### config.mk
export PLATFORM = ihp-sg13g2
export DESIGN_NAME = fetch_unit
export DESIGN_NICKNAME = d
export VERILOG_FILES = /design/src/rtl/fetch_unit.sv
export SDC_FILE = /design/constraint.sdc
export NUM_CORES = 1
export LEC_CHECK = 0
export BUFFER_PORTS_ARGS = -buffer_cell sg13g2_buf_2
export CAP_MARGIN = 20
export CORE_ASPECT_RATIO = 0.7
export CORE_MARGIN = 20
export CORE_UTILIZATION = 60
export DETAILED_ROUTE_END_ITERATION = 7
export GPL_ROUTABILITY_DRIVEN = 0
export PLACE_DENSITY = 0.86
export SLEW_MARGIN = 25
export SYNTH_ARGS = -nofsm -noshare
export SYNTH_HDL_FRONTEND = slang
export SYNTH_SLANG_ARGS = --single-unit
### constraint.sdc
create_clock -name clk -period 4.6 [get_ports clk]
set_clock_uncertainty 0.2 [all_clocks]
set_input_delay 1.15 -clock clk [delete_from_list [all_inputs] [get_ports clk]]
set_output_delay 1.15 -clock clk [all_outputs]
set_load 0.05 [all_outputs]
### src/rtl/fetch_unit.sv
`default_nettype none
// ============================================================================
//  Module   : fetch_unit
//  Purpose  : IF stage of the 5-stage RV32 pipeline. Generates the fetch PC,
//             runs the instruction-bus request/ready handshake, buffers up to
//             two returned instructions and drives the IF/ID register.
//             Redirects discard wrong-path work, including a transfer that
//             is already in flight on the bus.
//  Revision : 1.0  initial release
// ============================================================================
module fetch_unit #(
   parameter logic [31:0] RESET_PC  = 32'h0000_0000,
   parameter logic [31:0] NOP_INSTR = 32'h0000_0013
) (
   input  logic        clk,
   input  logic        rst,
   input  logic        stall_ID,
   input  logic        branch_PC_contral,
   input  logic [31:0] branch_target,
   input  logic        csr_PC_contral,
   input  logic [31:0] csr_target,
   input  logic        branch_PC_early_contral,
   input  logic [31:0] early_target,
   output logic        ireq,
   output logic [31:0] iaddr,
   input  logic [31:0] idata,
   input  logic        iready_n,
   output logic [31:0] pc_IF_ID,
   output logic [31:0] instr_IF_ID,
   output logic        valid_IF_ID,
   output logic [1:0]  buf_count
);

   localparam logic [1:0] c_QUEUE_FULL = 2'd2;

   typedef enum logic [1:0] {
      ST_IDLE  = 2'd0,
      ST_FETCH = 2'd1,
      ST_DRAIN = 2'd2
   } state_t;

   state_t      r_state;
   state_t      w_state_nxt;

   logic [31:0] r_fpc;
   logic [31:0] r_drain_addr;

   // Two-entry circular queue of {pc, instr}
   logic [31:0] r_q_pc    [2];
   logic [31:0] r_q_instr [2];
   logic        r_head;
   logic [1:0]  r_count;
   logic [1:0]  w_count_nxt;
   logic        w_wr_idx;

   logic [31:0] r_pc_if_id;
   logic [31:0] r_instr_if_id;
   logic        r_valid_if_id;

   logic        w_ireq;
   logic [31:0] w_iaddr;
   logic        w_any_redirect;
   logic        w_redirect;
   logic [31:0] w_target_raw;
   logic [31:0] w_target;
   logic        w_complete;
   logic        w_fetch_data;
   logic        w_bypass;
   logic        w_push;
   logic        w_pop;

   // Redirect selection: EX branch beats CSR beats ID early branch; targets
   // are forced word aligned. Redirects are meaningless in IDLE.
   always_comb begin
      w_any_redirect = branch_PC_contral | csr_PC_contral | branch_PC_early_contral;
      w_redirect     = (r_state != ST_IDLE) && w_any_redirect;
      if (branch_PC_contral) begin
         w_target_raw = branch_target;
      end else if (csr_PC_contral) begin
         w_target_raw = csr_target;
      end else begin
         w_target_raw = early_target;
      end
      w_target = w_target_raw & 32'hFFFF_FFFC;
   end

   // State register
   always_ff @(posedge clk) begin
      if (rst) begin
         r_state <= ST_IDLE;
      end else begin
         r_state <= w_state_nxt;
      end
   end

   // Next state and bus request; request depends on registered state only
   always_comb begin
      w_state_nxt = r_state;
      w_ireq      = 1'b0;
      w_iaddr     = r_fpc;
      case (r_state)
         ST_IDLE: begin
            w_state_nxt = ST_FETCH;
         end
         ST_FETCH: begin
            w_ireq = (r_count < c_QUEUE_FULL);
            // A redirect while a transfer is stalled must let that transfer
            // finish on its original address before the new target goes out.
            if (w_redirect && w_ireq && iready_n) begin
               w_state_nxt = ST_DRAIN;
            end
         end
         ST_DRAIN: begin
            w_ireq  = 1'b1;
            w_iaddr = r_drain_addr;
            if (!iready_n) begin
               w_state_nxt = ST_FETCH;
            end
         end
         default: begin
            w_state_nxt = ST_IDLE;
         end
      endcase
   end

   // Data movement decisions for this cycle
   always_comb begin
      w_complete   = w_ireq && !iready_n;
      w_fetch_data = (r_state == ST_FETCH) && w_complete && !w_redirect;
      // Empty queue and a free ID stage: the new word goes straight to IF/ID
      w_bypass     = w_fetch_data && (r_count == 2'd0) && !stall_ID;
      w_push       = w_fetch_data && !w_bypass;
      w_pop        = !w_redirect && !stall_ID && (r_count != 2'd0);
      w_wr_idx     = r_head ^ r_count[0];
      case ({w_push, w_pop})
         2'b10:   w_count_nxt = r_count + 2'd1;
         2'b01:   w_count_nxt = r_count - 2'd1;
         default: w_count_nxt = r_count;
      endcase
   end

   // Fetch PC: redirect target, or next sequential word after a good fetch
   always_ff @(posedge clk) begin
      if (rst) begin
         r_fpc <= RESET_PC;
      end else if (w_redirect) begin
         r_fpc <= w_target;
      end else if (w_fetch_data) begin
         r_fpc <= r_fpc + 32'd4;
      end
   end

   // Remember the abandoned address so the bus sees a stable request
   always_ff @(posedge clk) begin
      if (rst) begin
         r_drain_addr <= RESET_PC;
      end else if ((r_state == ST_FETCH) && w_redirect && w_ireq && iready_n) begin
         r_drain_addr <= r_fpc;
      end
   end

   // Queue pointers; a redirect empties the queue
   always_ff @(posedge clk) begin
      if (rst) begin
         r_head  <= 1'b0;
         r_count <= 2'd0;
      end else if (w_redirect) begin
         r_head  <= 1'b0;
         r_count <= 2'd0;
      end else begin
         r_head  <= r_head ^ w_pop;
         r_count <= w_count_nxt;
      end
   end

   // Queue storage; contents are only meaningful under r_count
   always_ff @(posedge clk) begin
      if (w_push) begin
         r_q_pc[w_wr_idx]    <= r_fpc;
         r_q_instr[w_wr_idx] <= idata;
      end
   end

   // IF/ID register: redirect bubble, stall hold, queue head, bypass or bubble
   always_ff @(posedge clk) begin
      if (rst) begin
         r_pc_if_id    <= 32'h0000_0000;
         r_instr_if_id <= NOP_INSTR;
         r_valid_if_id <= 1'b0;
      end else if (w_redirect) begin
         r_instr_if_id <= NOP_INSTR;
         r_valid_if_id <= 1'b0;
      end else if (!stall_ID) begin
         if (w_pop) begin
            r_pc_if_id    <= r_q_pc[r_head];
            r_instr_if_id <= r_q_instr[r_head];
            r_valid_if_id <= 1'b1;
         end else if (w_bypass) begin
            r_pc_if_id    <= r_fpc;
            r_instr_if_id <= idata;
            r_valid_if_id <= 1'b1;
         end else begin
            r_instr_if_id <= NOP_INSTR;
            r_valid_if_id <= 1'b0;
         end
      end
   end

   assign ireq        = w_ireq;
   assign iaddr       = w_iaddr;
   assign pc_IF_ID    = r_pc_if_id;
   assign instr_IF_ID = r_instr_if_id;
   assign valid_IF_ID = r_valid_if_id;
   assign buf_count   = r_count;

endmodule
`default_nettype wire

Word-level counts from Yosys, hierarchy flattened
Memories as Yosys holds them, arrays and structs flattened. A register that Yosys moved wholly into a read port is not among the register bits. Index checks and enable logic that the tools add are counted.

Register bits after elaboration: 134. Latch bits: 0. Bits in writable memories: 128. Bits in read-only memories: 0. Output and inout port bits: 100. Memories: 2.

Add/subtract/negate cells: 3. $mul: 0. Div/mod/pow operators: 0. Magnitude comparators: 1. Eq/ne operators: 6. Shifts and indexed selects: 0. Muxes and demuxes: 20. Bitwise operators: 6. Reductions and logical operators: 28.

Memories: r_q_instr (words 2, bits a word 32, read ports 1, clocked after Yosys merged registers in 1, write ports 1, line 50) `logic [31:0] r_q_instr [2];`; r_q_pc (words 2, bits a word 32, read ports 1, clocked after Yosys merged registers in 1, write ports 1, line 49) `logic [31:0] r_q_pc [2];`.

Operators by type and width (count): $mux W32 (9); $add A32 B3 Y32 const B (1); $logic_and A1 B1 Y1 (14); $reduce_bool A2 Y1 (5); $mux W1 (6); $pmux W2 S3 (1); $eq A2 B1 Y1 const B (2); $eq A2 B2 Y1 const B (2); $logic_not A1 Y1 (4); $logic_not A2 Y1 (2); $mux W2 (2); $ne A2 B2 Y1 const B (2); $pmux W2 S2 (1); $reduce_and A3 Y1 (1); $add A2 B1 Y2 const B (1); $lt A2 B2 Y1 const B (1); $not A1 Y1 (2); $or A1 B1 Y1 (2); $pmux W1 S2 (1); $reduce_and A2 Y1 (1); $reduce_or A2 Y1 (1); $sub A2 B1 Y2 const B (1); $xor A1 B1 Y1 (2).

Longest topological paths before layout
Gate-level depths: netlist of the first run.

Depth in word-level cells: 11. Gate-level depth with buffers: 11. Mapped depth without buffers: 5.

Least setup slack after synthesis of the first run
No wires, ideal clock.

Path kind: input-to-reg. Start point: input port iready_n. End point: memory r_q_instr[1][11]. Setup time: 0.118 ns. Arrival time: 2.086 ns. Required time: 4.282 ns. Setup slack: 2.197 ns. Stages: 9. Cell sequence: or2_1 -> buf_1 -> or2_1 -> buf_1 -> or3_1 -> buf_1 -> buf_4 -> buf_4 -> mux2_1.

Word-level cells in the longest chain between the ends: 10.

Ends and longest elaborated chain: start, declared (line 27) `input logic iready_n,`; $logic_not A1 Y1 * (line 128) `w_complete = w_ireq && !iready_n;`; $logic_and A1 B1 Y1 * (line 128); $logic_and A1 B1 Y1 * (2 in series) (line 129) `w_fetch_data = (r_state == ST_FETCH) && w_complete && !w_redirect;`; $logic_and A1 B1 Y1 (2 in series) (line 131) `w_bypass = w_fetch_data && (r_count == 2'd0) && !stall_ID;`; $logic_not A1 Y1 (line 132) `w_push = w_fetch_data && !w_bypass;`; $logic_and A1 B1 Y1 * (line 132); $mux W1 * (line 178) `if (w_push) begin`; $mux W1 (implied by the code) * (line 180) `r_q_instr[w_wr_idx] <= idata;`; end, declared (line 50).

Mark *: on every way between the ends. The rest lies on a longest branch, timed or not.

Worst setup path in the final report of the first run
Start point: input port iready_n. End point: register r_pc_if_id[12], in the netlist pc_IF_ID[12].

Word-level cells in the longest chain between the ends: 8.

Ends and longest elaborated chain: $logic_not A1 Y1 (line 128); $logic_and A1 B1 Y1 (line 128); $logic_and A1 B1 Y1 (2 in series) (line 129); $logic_and A1 B1 Y1 (2 in series) (line 131); $reduce_bool A2 Y1 (no source line); $reduce_and A3 Y1 (no source line); end signal, assigned (line 195) `r_pc_if_id <= r_q_pc[r_head];`; end signal, assigned (line 199) `r_pc_if_id <= r_fpc;`; end, declared (line 56) `logic [31:0] r_pc_if_id;`.

Every way passes these cells. A chain may end at the register's enable or synchronous reset.

==> results of run 1 <==
state kept, by name (all words and copies together) (netlist names):
signal        count
r_drain_addr     30
r_state           2
r_q_instr        64
r_fpc            30
pc_IF_ID         30
instr_IF_ID      32
buf_count         2
r_head            1
valid_IF_ID       1
r_q_pc           60
report_power, final:
| part | total, mW | internal [mW] | switching [mW] |
|---|---|---|---|
| clock | 1.77 | 1.15 | 0.620 |
| combinational | 0.672 | 0.299 | 0.373 |
| sequential | 3.52 | 3.40 | 0.121 |
cell type report:
class	instances	area [um^2]
Inverter	65	356
Sequential cell	252	12300
Clock buffer	41	1660
Clock inverter	1	10.9
Fill cell	1578	8510
Tie cell	256	1860
Timing Repair Buffer	355	2990
Multi-Input combinational cell	915	9610
cell families after synthesis:
| family | count (synthesis) | synth area share |
|---|---|---|
| AO/OA/AOI/OAI | 347 | 0.139 |
| buffers and inverters | 182 | 0.0568 |
| XOR/XNOR | 16 | 0.00997 |
| flip-flops | 252 | 0.530 |
| other | 2 | 0.000623 |
| multiplexers | 164 | 0.128 |
| AND/OR/NAND/NOR | 388 | 0.136 |
tightest hold or removal path, cell delays in order (launching register included):
cell      delay [ps]
dfrbpq_1         180
nand2_1           40
o21ai_1           40
per-layer routing:
layer	vias up	share of wire	track usage
Metal5	-	0	0
Metal4	0	0.037	0.00292
Metal3	302	0.43	0.180
Metal2	4879	0.53	0.291
Metal1	5634	-	-
metrics by stage:
| step | power, mW | util | instances | hold slack (ps) |
|---|---|---|---|---|
| 2_1_floorplan | 3.99 | - | 1605 | 62.3 |
| 3_3_place_gp | 4.16 | 0.727 | 1843 | 70.9 |
| 3_5_place_dp | 4.21 | 0.727 | 1843 | 76.6 |
| 4_1_cts | 5.97 | 0.772 | 1885 | 83.3 |
| 5_1_grt | 6.14 | 0.772 | 1885 | 90.0 |
| 6_report | 5.97 | 0.772 | 1885 | 83.5 |
layout by cell type (no fill, tap or decap), types with 4 or more instances in the layout:
cell type,synthesis,final
a22oi_1,32,32
inv_1,64,64
mux2_1,164,164
buf_2,37,224
nand2_1,242,242
nand2b_1,13,13
nand4_1,15,15
buf_1,73,130
o21ai_1,174,174
nor3_1,14,14
or2_1,5,5
nor2_1,24,24
tiehi,1,252
nor2b_1,24,24
dfrbpq_1,252,252
nand3_1,28,28
tielo,1,4
a21oi_1,136,136
buf_8,0,9
or4_1,4,4
buf_16,0,32
xnor2_1,15,15
worst min path at each step:
| stage | slack, ps | start | cells past startpoint | end |
|---|---|---|---|---|
| after global routing | 90 | r_q_pc[1][2] | 2 | r_q_pc[1][2] |
| after detailed placement | 80 | r_q_pc[0][14] | 2 | r_q_pc[0][14] |
| after global placement | 70 | r_q_pc[1][30] | 2 | r_q_pc[1][30] |
| after CTS | 80 | r_q_pc[0][14] | 2 | r_q_pc[0][14] |
| final | 80 | r_q_pc[1][14] | 2 | r_q_pc[1][14] |
| after floorplan | 60 | r_q_pc[0][10] | 2 | r_q_pc[0][10] |
==> impl_metrics.py, run 1 <==
metrics = {
    "detailed_routing": {
        "num_vias": 10800,
        "drt-initial-drc-count": 702,
        "metal4_length_mm": 1.89,
        "metal2_length_mm": 27.0,
        "routed_wl_mm": 50.5,
        "wire_per_inst_um": 26.8,
        "ant_nets": 0,
        "wl_metal3_mm": 21.6,
        "dr.pass1.iters": 5,
        "routed_via_density": 5.74,
        "drcViolationCount": 0,
    },
    "critical_path": {
        "max_stage_delay_ps": 620,
        "cp_cell_sequence": "buf_2 -> or2_1 -> nor2_2 -> nand4_1 -> buf_4 -> buf_1 -> mux2_1 -> a21oi_1",
        "cp-endpoint": "pc_IF_ID[12]",
        "crit_start": "iready_n",
        "ff2ff_setup_slack_ps": 2290,
        "r2r-start": "r_state[0]",
        "crit_arrival_ps": 2900,
        "cp_max_fo": 8,
        "required_ps": 4560,
        "crit_slowest_cell": "nand4_1",
        "r2r-end": "pc_IF_ID[12]",
        "cp_top_family": "simple AND/OR/NAND/NOR gates",
        "start_kind": "input port",
        "critPathBufInv": 3,
        "reg2reg_depth": 7,
        "critPathKind": "input port to flip-flop",
        "worstSetupEndpointType": "flip-flop",
        "critical_path_depth": 8,
    },
    "layout": {
        "area.growth.synth_to_final_pct": 23.8,
        "diodes": 0,
        "layout.nets": 2021,
        "fin_area_mm2": 0.0288,
        "layout-drive-gt1-share": 0.145,
    },
    "floorplan": {
        "io_pins": 235,
        "die_area_mm2": 0.0564,
        "tapCellCount": 0,
        "rows": 42,
        "die_y_um": 205,
        "fp.dieW_um": 275,
        "initial_core_util": 0.624,
        "core_mm2": 0.0373,
    },
    "global_routing": {
        "grt_max_degree": 9,
        "grt_pass1_wl_mm": 77.2,
        "grt_overflow": 0,
        "grt_use_total": 0.115,
        "grt_pass1_vias": 11100,
        "antenna_found_initial": 0,
    },
    "pwr": {
        "vdd_drop_max_mv": 3.06,
        "p_leak_nw": 714,
        "p_per_area_mw_per_mm2": 207,
    },
    "logic_synthesis": {
        "synth_top_cell_area_share": 0.530,
        "yosysMostFrequentCell": "dfrbpq_1",
        "ys_seq_area_frac": 0.530,
        "synth_area_leaders": "dfrbpq_1 53%, mux2_1 13%, nand2_1 7.5%, o21ai_1 6.8%, a21oi_1 5.3%",
        "yosys_warnings": 1,
        "ys.flop_type": "dfrbpq_1",
        "syn_area_mm2": 0.0233,
        "syn_inst": 1351,
        "synth_cell_types": 34,
        "ys_seq_elements": 252,
        "avgSynthCellArea_um2": 17.2,
        "synth_area_leader_cell": "dfrbpq_1",
        "synth_common_cells": "252 x dfrbpq_1, 242 x nand2_1, 174 x o21ai_1, 164 x mux2_1, 136 x a21oi_1",
    },
    "clock_network": {
        "cts_buffer_depth": 3,
        "hold_buffers": 0,
        "cts_tree": "done",
        "clk_latency_ps": 290,
        "clk_pin_slew_ps": 20,
        "post-cts-setup-buffers": 0,
        "cts-root-buf": "buf_8",
        "cts_buffers": 41,
        "postCtsResizedCells": 0,
        "clock_sinks": 252,
        "htree_levels": 3,
    },
    "sta": {
        "hold_viol": 0,
        "setup-violations-final": 0,
        "slew_violations": 0,
        "period_minus_slack_ps": 2940,
        "worst_pin_slew_ps": 687,
        "drv_fanout": 0,
        "setup_ws_ps": 1660,
        "timing.final.crit_share": 0.639,
        "relSlewSlack": 0.726,
        "rsz0062_at_grt": "no",
        "setup_tns_ps": 0,
        "fmaxAchievable_mhz": 340,
    },
    "placement": {
        "io_buffer_count": 224,
        "place_area_mm2": 0.0272,
        "dp_hpwl_mm": 40.3,
        "place_ws_ps": 1320,
    },
    "min_path": {
        "hp-class": "flip-flop to flip-flop",
    },
    "status": {
        "status": "completed",
    },
    "run": {
        "cap_viol_max_count": 0,
    },
}
(Power assumes the default switching activity.)
==> run 2, diff against run 1 <==
--- a/config.mk
+++ b/config.mk
@@ -9,10 +9,10 @@
 export CAP_MARGIN = 20
 export CORE_ASPECT_RATIO = 0.7
 export CORE_MARGIN = 20
-export CORE_UTILIZATION = 60
+export CORE_UTILIZATION = 57
 export DETAILED_ROUTE_END_ITERATION = 7
 export GPL_ROUTABILITY_DRIVEN = 0
-export PLACE_DENSITY = 0.86
+export PLACE_DENSITY = 0.83
 export SLEW_MARGIN = 25
 export SYNTH_ARGS = -nofsm -noshare
 export SYNTH_HDL_FRONTEND = slang
==> constraint.sdc (replaced) <==
create_clock -name clk -period 2.8 [get_ports clk]
set_clock_uncertainty 0.2 [all_clocks]
set_input_delay 0.7 -clock clk [delete_from_list [all_inputs] [get_ports clk]]
set_output_delay 0.7 -clock clk [all_outputs]
set_load 0.05 [all_outputs]
==> run 2 against run 1 <==
Net effect: global-route usage shrank 0.28 points; sequential power grew 64%; via count grew 0.92%; register-to-register slack lost 1400 ps; flip-flop and latch count is the same; total power grew 65%; clock power grew 66%; worst setup slack lost 1400 ps; final cell count grew 0.95%; critical path type is now flip-flop to output pin; highest routed layer unchanged; largest cell class unchanged; clock-buffer cell count is the same.
==> impl_metrics.py, run 2 (same netlist as run 1, synthesis figures left out) <==
metrics = {
    "status": {
        "status": "completed",
    },
    "pwr": {
        "p_int_mw": 7.98,
        "seq_power_share": 0.588,
        "power.share.clock": 0.298,
        "p_leak_nw": 864,
        "vdd_drop_max_mv": 6.89,
        "comb_power_share": 0.114,
        "switching_share": 0.189,
        "p_per_area_mw_per_mm2": 340,
        "power_switching_mw": 1.86,
    },
    "detailed_routing": {
        "dr.pass1.iters": 4,
        "num_vias": 10900,
        "drcViolationCount": 0,
        "routed_via_density": 5.74,
        "wire_per_inst_um": 26.9,
        "drt-initial-drc-count": 576,
        "ant_nets": 0,
        "routed_wl_mm": 51.2,
    },
    "sta": {
        "setup-violations-final": 0,
        "worst_pin_slew_ps": 569,
        "drv_fanout": 0,
        "hold_viol": 0,
        "timing.final.crit_share": 0.909,
        "rsz0062_at_grt": "no",
        "fmaxAchievable_mhz": 393,
        "hold_ws_ps": 80.1,
        "slew_violations": 0,
        "period_minus_slack_ps": 2550,
        "setup_tns_ps": 0,
        "relSlewSlack": 0.773,
    },
    "min_path": {
        "hp-class": "flip-flop to flip-flop",
    },
    "floorplan": {
        "initial_core_util": 0.581,
        "rows": 44,
        "die_y_um": 209,
        "core_mm2": 0.0401,
        "tapCellCount": 0,
        "io_pins": 235,
        "die_area_mm2": 0.0589,
        "fp.dieW_um": 282,
    },
    "clock_network": {
        "clock_sinks": 252,
        "postCtsResizedCells": 0,
        "cts_buffer_depth": 3,
        "post-cts-setup-buffers": 0,
        "cts_buffers": 41,
        "hold_buffers": 0,
        "cts_tree": "done",
        "cts-root-buf": "buf_8",
        "clk_pin_slew_ps": 30,
        "clk_latency_ps": 290,
        "htree_levels": 3,
    },
    "critical_path": {
        "cp_max_fo": 8,
        "required_ps": 1900,
        "start_kind": "flip-flop",
        "crit_arrival_ps": 1650,
        "worstSetupEndpointType": "output pin",
        "critPathKind": "flip-flop to output pin",
    },
    "global_routing": {
        "grt_pass1_vias": 11200,
        "antenna_found_initial": 0,
        "grt_max_degree": 9,
        "grt_use_total": 0.112,
        "grt_pass1_wl_mm": 79.4,
        "grt_overflow": 0,
    },
    "layout": {
        "final_util": 0.723,
        "largest_reg_flops": 64,
        "regMostFlops": "r_q_instr",
        "layout.nets": 2039,
        "diodes": 0,
        "seq_area_mm2": 0.0123,
        "final_cell_mix": "252 x dfrbpq_1, 252 x tiehi, 242 x nand2_1, 233 x buf_2, 174 x o21ai_1",
        "fill_cells": 1864,
        "area.growth.synth_to_final_pct": 24.4,
        "multi_input_area_mm2": 0.00961,
        "layout-drive-gt1-share": 0.148,
    },
    "placement": {
        "io_buffer_count": 224,
        "dp_hpwl_mm": 40.8,
    },
    "run": {
        "cap_viol_max_count": 0,
    },
}
[run 2: final timing paths]
path	end	from	cells after the start	slack, ps
max	iaddr[13]	r_state[1]	6	250
min	r_q_pc[1][26]	r_q_pc[1][26]	2	80
max reg2reg	instr_IF_ID[24]	r_state[0]	6	870
min reg2reg	r_q_pc[1][26]	r_q_pc[1][26]	2	80
[run 2: worst max-delay path, stage by stage, from the launching register on]
cell,delay [ps]
dfrbpq_1,220
nor2b_1,390
buf_2,220
buf_1,190
nand2_1,90
o21ai_1,60
buf_2,180
[run 2: final cells by class]
type	instances	share of cell area
flip-flops and latches	252	0.426
inverters	65	0.0123
tie cells	256	0.0641
clock buffers	41	0.0574
multi-input cells	915	0.331
clock inverters	1	0.000376
repair buffers	373	0.108
[run 2: power groups by stage]
stage               clock network [mW]  logic, mW  registers [mW]
detailed placement                   0       1.10            5.82
finish                            2.93       1.12            5.78
floorplan                            0      0.759            5.79
CTS                               2.96       1.11            5.79
global placement                     0       1.06            5.79
global route                      3.08       1.23            5.83
[run 2: routing by layer]
metal   track usage  routed length, um  vias to the layer above
Metal2        0.286              28100                     5003
Metal1            -                  -                     5667
Metal5            0                  0                        -
Metal4      0.00285               1370                        0
Metal3        0.173              21800                      245
[run 2: through the flow]
| step | power, mW | std cells | setup WS, ps | instance area, um^2 |
|---|---|---|---|---|
| CTS | 9.85 | 1903 | 272 | 29000 |
| global placement | 6.86 | 1861 | 388 | 27300 |
| global route | 10.1 | 1903 | 147 | 29000 |
| detailed placement | 6.92 | 1861 | 309 | 27300 |
| finish | 9.84 | 1903 | 255 | 29000 |
| floorplan | 6.55 | 1605 | 847 | 25100 |
==> run 3, diff against run 2 <==
--- a/config.mk
+++ b/config.mk
@@ -12,7 +12,8 @@
 export CORE_UTILIZATION = 57
 export DETAILED_ROUTE_END_ITERATION = 7
 export GPL_ROUTABILITY_DRIVEN = 0
-export PLACE_DENSITY = 0.83
+export PLACE_DENSITY = 0.84
+export SKIP_CTS_REPAIR_TIMING = 1
 export SLEW_MARGIN = 25
 export SYNTH_ARGS = -nofsm -noshare
 export SYNTH_HDL_FRONTEND = slang
==> run 3 against run 2 <==
Net effect: flip-flop and latch count did not move; worst setup slack improved by 97 ps; design area hardly changed; global-route usage about the same; first-iteration DRC count fell by 5.0%; die area did not move; register-to-register slack better by 80 ps; core utilization is essentially flat; via count fell by 0.50%; total power about the same; clock-buffer cell count unchanged; critical path depth did not move; largest cell class unchanged.
==> impl_metrics.py, run 3 (same netlist as run 1, synthesis figures left out) <==
metrics = {
    "critical_path": {
        "critPathKind": "flip-flop to output pin",
        "start_kind": "flip-flop",
        "crit_arrival_ps": 1550,
        "cp_max_fo": 8,
        "worstSetupEndpointType": "output pin",
        "cp_cell_sequence": "nor2b_1 -> buf_1 -> buf_1 -> buf_1 -> o21ai_1 -> buf_2",
        "crit_slowest_cell": "nor2b_1",
        "max_stage_delay_ps": 260,
        "required_ps": 1900,
        "path_common_cell": "buf_1",
    },
    "clock_network": {
        "cts_tree": "done",
        "clock_sinks": 252,
        "htree_levels": 3,
        "cts_buffers": 41,
        "cts_buffer_depth": 3,
        "clk_pin_slew_ps": 30,
        "cts-root-buf": "buf_8",
        "clk_latency_ps": 290,
    },
    "sta": {
        "fmaxAchievable_mhz": 408,
        "setup_tns_ps": 0,
        "worst_pin_slew_ps": 497,
        "setup-violations-final": 0,
        "rsz0062_at_grt": "no",
        "relSlewSlack": 0.802,
        "drv_fanout": 0,
        "timing.final.crit_share": 0.875,
        "slew_violations": 0,
        "period_minus_slack_ps": 2450,
        "hold_viol": 0,
    },
    "floorplan": {
        "tapCellCount": 0,
        "initial_core_util": 0.581,
        "io_pins": 235,
        "fp.dieW_um": 282,
        "rows": 44,
        "die_area_mm2": 0.0589,
        "core_mm2": 0.0401,
        "die_y_um": 209,
    },
    "placement": {
        "place_area_mm2": 0.0273,
        "io_buffer_count": 224,
        "dp.cells": 1857,
        "dp_hpwl_mm": 41.0,
    },
    "detailed_routing": {
        "wire_per_inst_um": 27.0,
        "ant_nets": 0,
        "metal2_length_mm": 27.6,
        "dr.pass1.iters": 4,
        "routed_via_density": 5.72,
        "wl_metal3_mm": 21.7,
        "drt-initial-drc-count": 547,
        "metal4_length_mm": 1.89,
        "drcViolationCount": 0,
        "routed_wl_mm": 51.3,
        "num_vias": 10900,
    },
    "layout": {
        "area.growth.synth_to_final_pct": 24.4,
        "fill_cells": 1843,
        "layout-drive-gt1-share": 0.152,
        "regMostFlops": "r_q_instr",
        "seq_area_mm2": 0.0123,
        "final_cell_mix": "252 x dfrbpq_1, 252 x tiehi, 242 x nand2_1, 236 x buf_2, 174 x o21ai_1",
        "fin_cells": 1899,
        "multi_input_area_mm2": 0.00961,
        "diodes": 0,
        "fin_area_mm2": 0.0290,
        "layout.nets": 2035,
        "largest_reg_flops": 64,
    },
    "pwr": {
        "p_per_area_mw_per_mm2": 339,
        "total_power_mw": 9.84,
        "vdd_drop_max_mv": 6.08,
        "p_leak_nw": 872,
    },
    "global_routing": {
        "grt_max_degree": 9,
        "grt_overflow": 0,
        "grt_pass1_wl_mm": 78.8,
        "grt_use_total": 0.112,
        "antenna_found_initial": 0,
        "grt_pass1_vias": 11200,
    },
    "status": {
        "status": "completed",
    },
    "min_path": {
        "hp-class": "flip-flop to flip-flop",
    },
    "run": {
        "cap_viol_max_count": 0,
    },
}
[run 3: cell types whose count changed in the layout (fill, tap and decap cells not counted), sizes merged]
cell	change
buf	-4
[run 3: worst paths after layout]
path	end	startpoint	depth (start not counted)	slack (ps)
setup reg to reg	r_fpc[30]	r_fpc[5]	5	950
setup / recovery	iaddr[22]	r_state[1]	6	350
hold reg to reg	r_q_pc[1][4]	r_q_pc[1][4]	2	80
hold / removal	r_q_pc[1][4]	r_q_pc[1][4]	2	80
[run 3: power by group]
group,switching [mW],internal (mW)
registers,0.197,5.59
clock network,1.04,1.90
logic,0.613,0.496
total,1.85,7.98
[run 3: through the flow]
| stage | utilization | hold slack [ps] | worst slack [ps] |
|---|---|---|---|
| 6_report | 0.723 | 82.0 | 351 |
| 5_1_grt | 0.723 | 91.1 | 211 |
| 4_1_cts | 0.723 | 83.1 | 348 |
| 3_5_place_dp | 0.681 | 75.9 | 447 |
| 3_3_place_gp | 0.681 | 70.7 | 481 |
| 2_1_floorplan | - | 62.3 | 847 |
[run 3: metal layers]
metal | vias up | share of wire | global-route usage
Metal3 | 282 | 0.42 | 0.171
Metal4 | 4 | 0.037 | 0.00299
Metal1 | 5665 | - | -
Metal5 | - | 0.00099 | 0.000404
Metal2 | 4909 | 0.54 | 0.287
[run 3: worst max-delay path, delay by kind of cell, from the launching register on]
family / cells / cell delay (ps)
buffers and inverters: 4 / 690
flip-flops: 1 / 220
AND/OR/NAND/NOR: 1 / 260
AO/OA/AOI/OAI: 1 / 80
[run 3: layout make-up]
type	instances	area share
inverters	65	0.0123
repair buffers	369	0.108
multi-input cells	915	0.332
flip-flops and latches	252	0.426
clock buffers	41	0.0574
tie cells	256	0.0641
clock inverters	1	0.000376
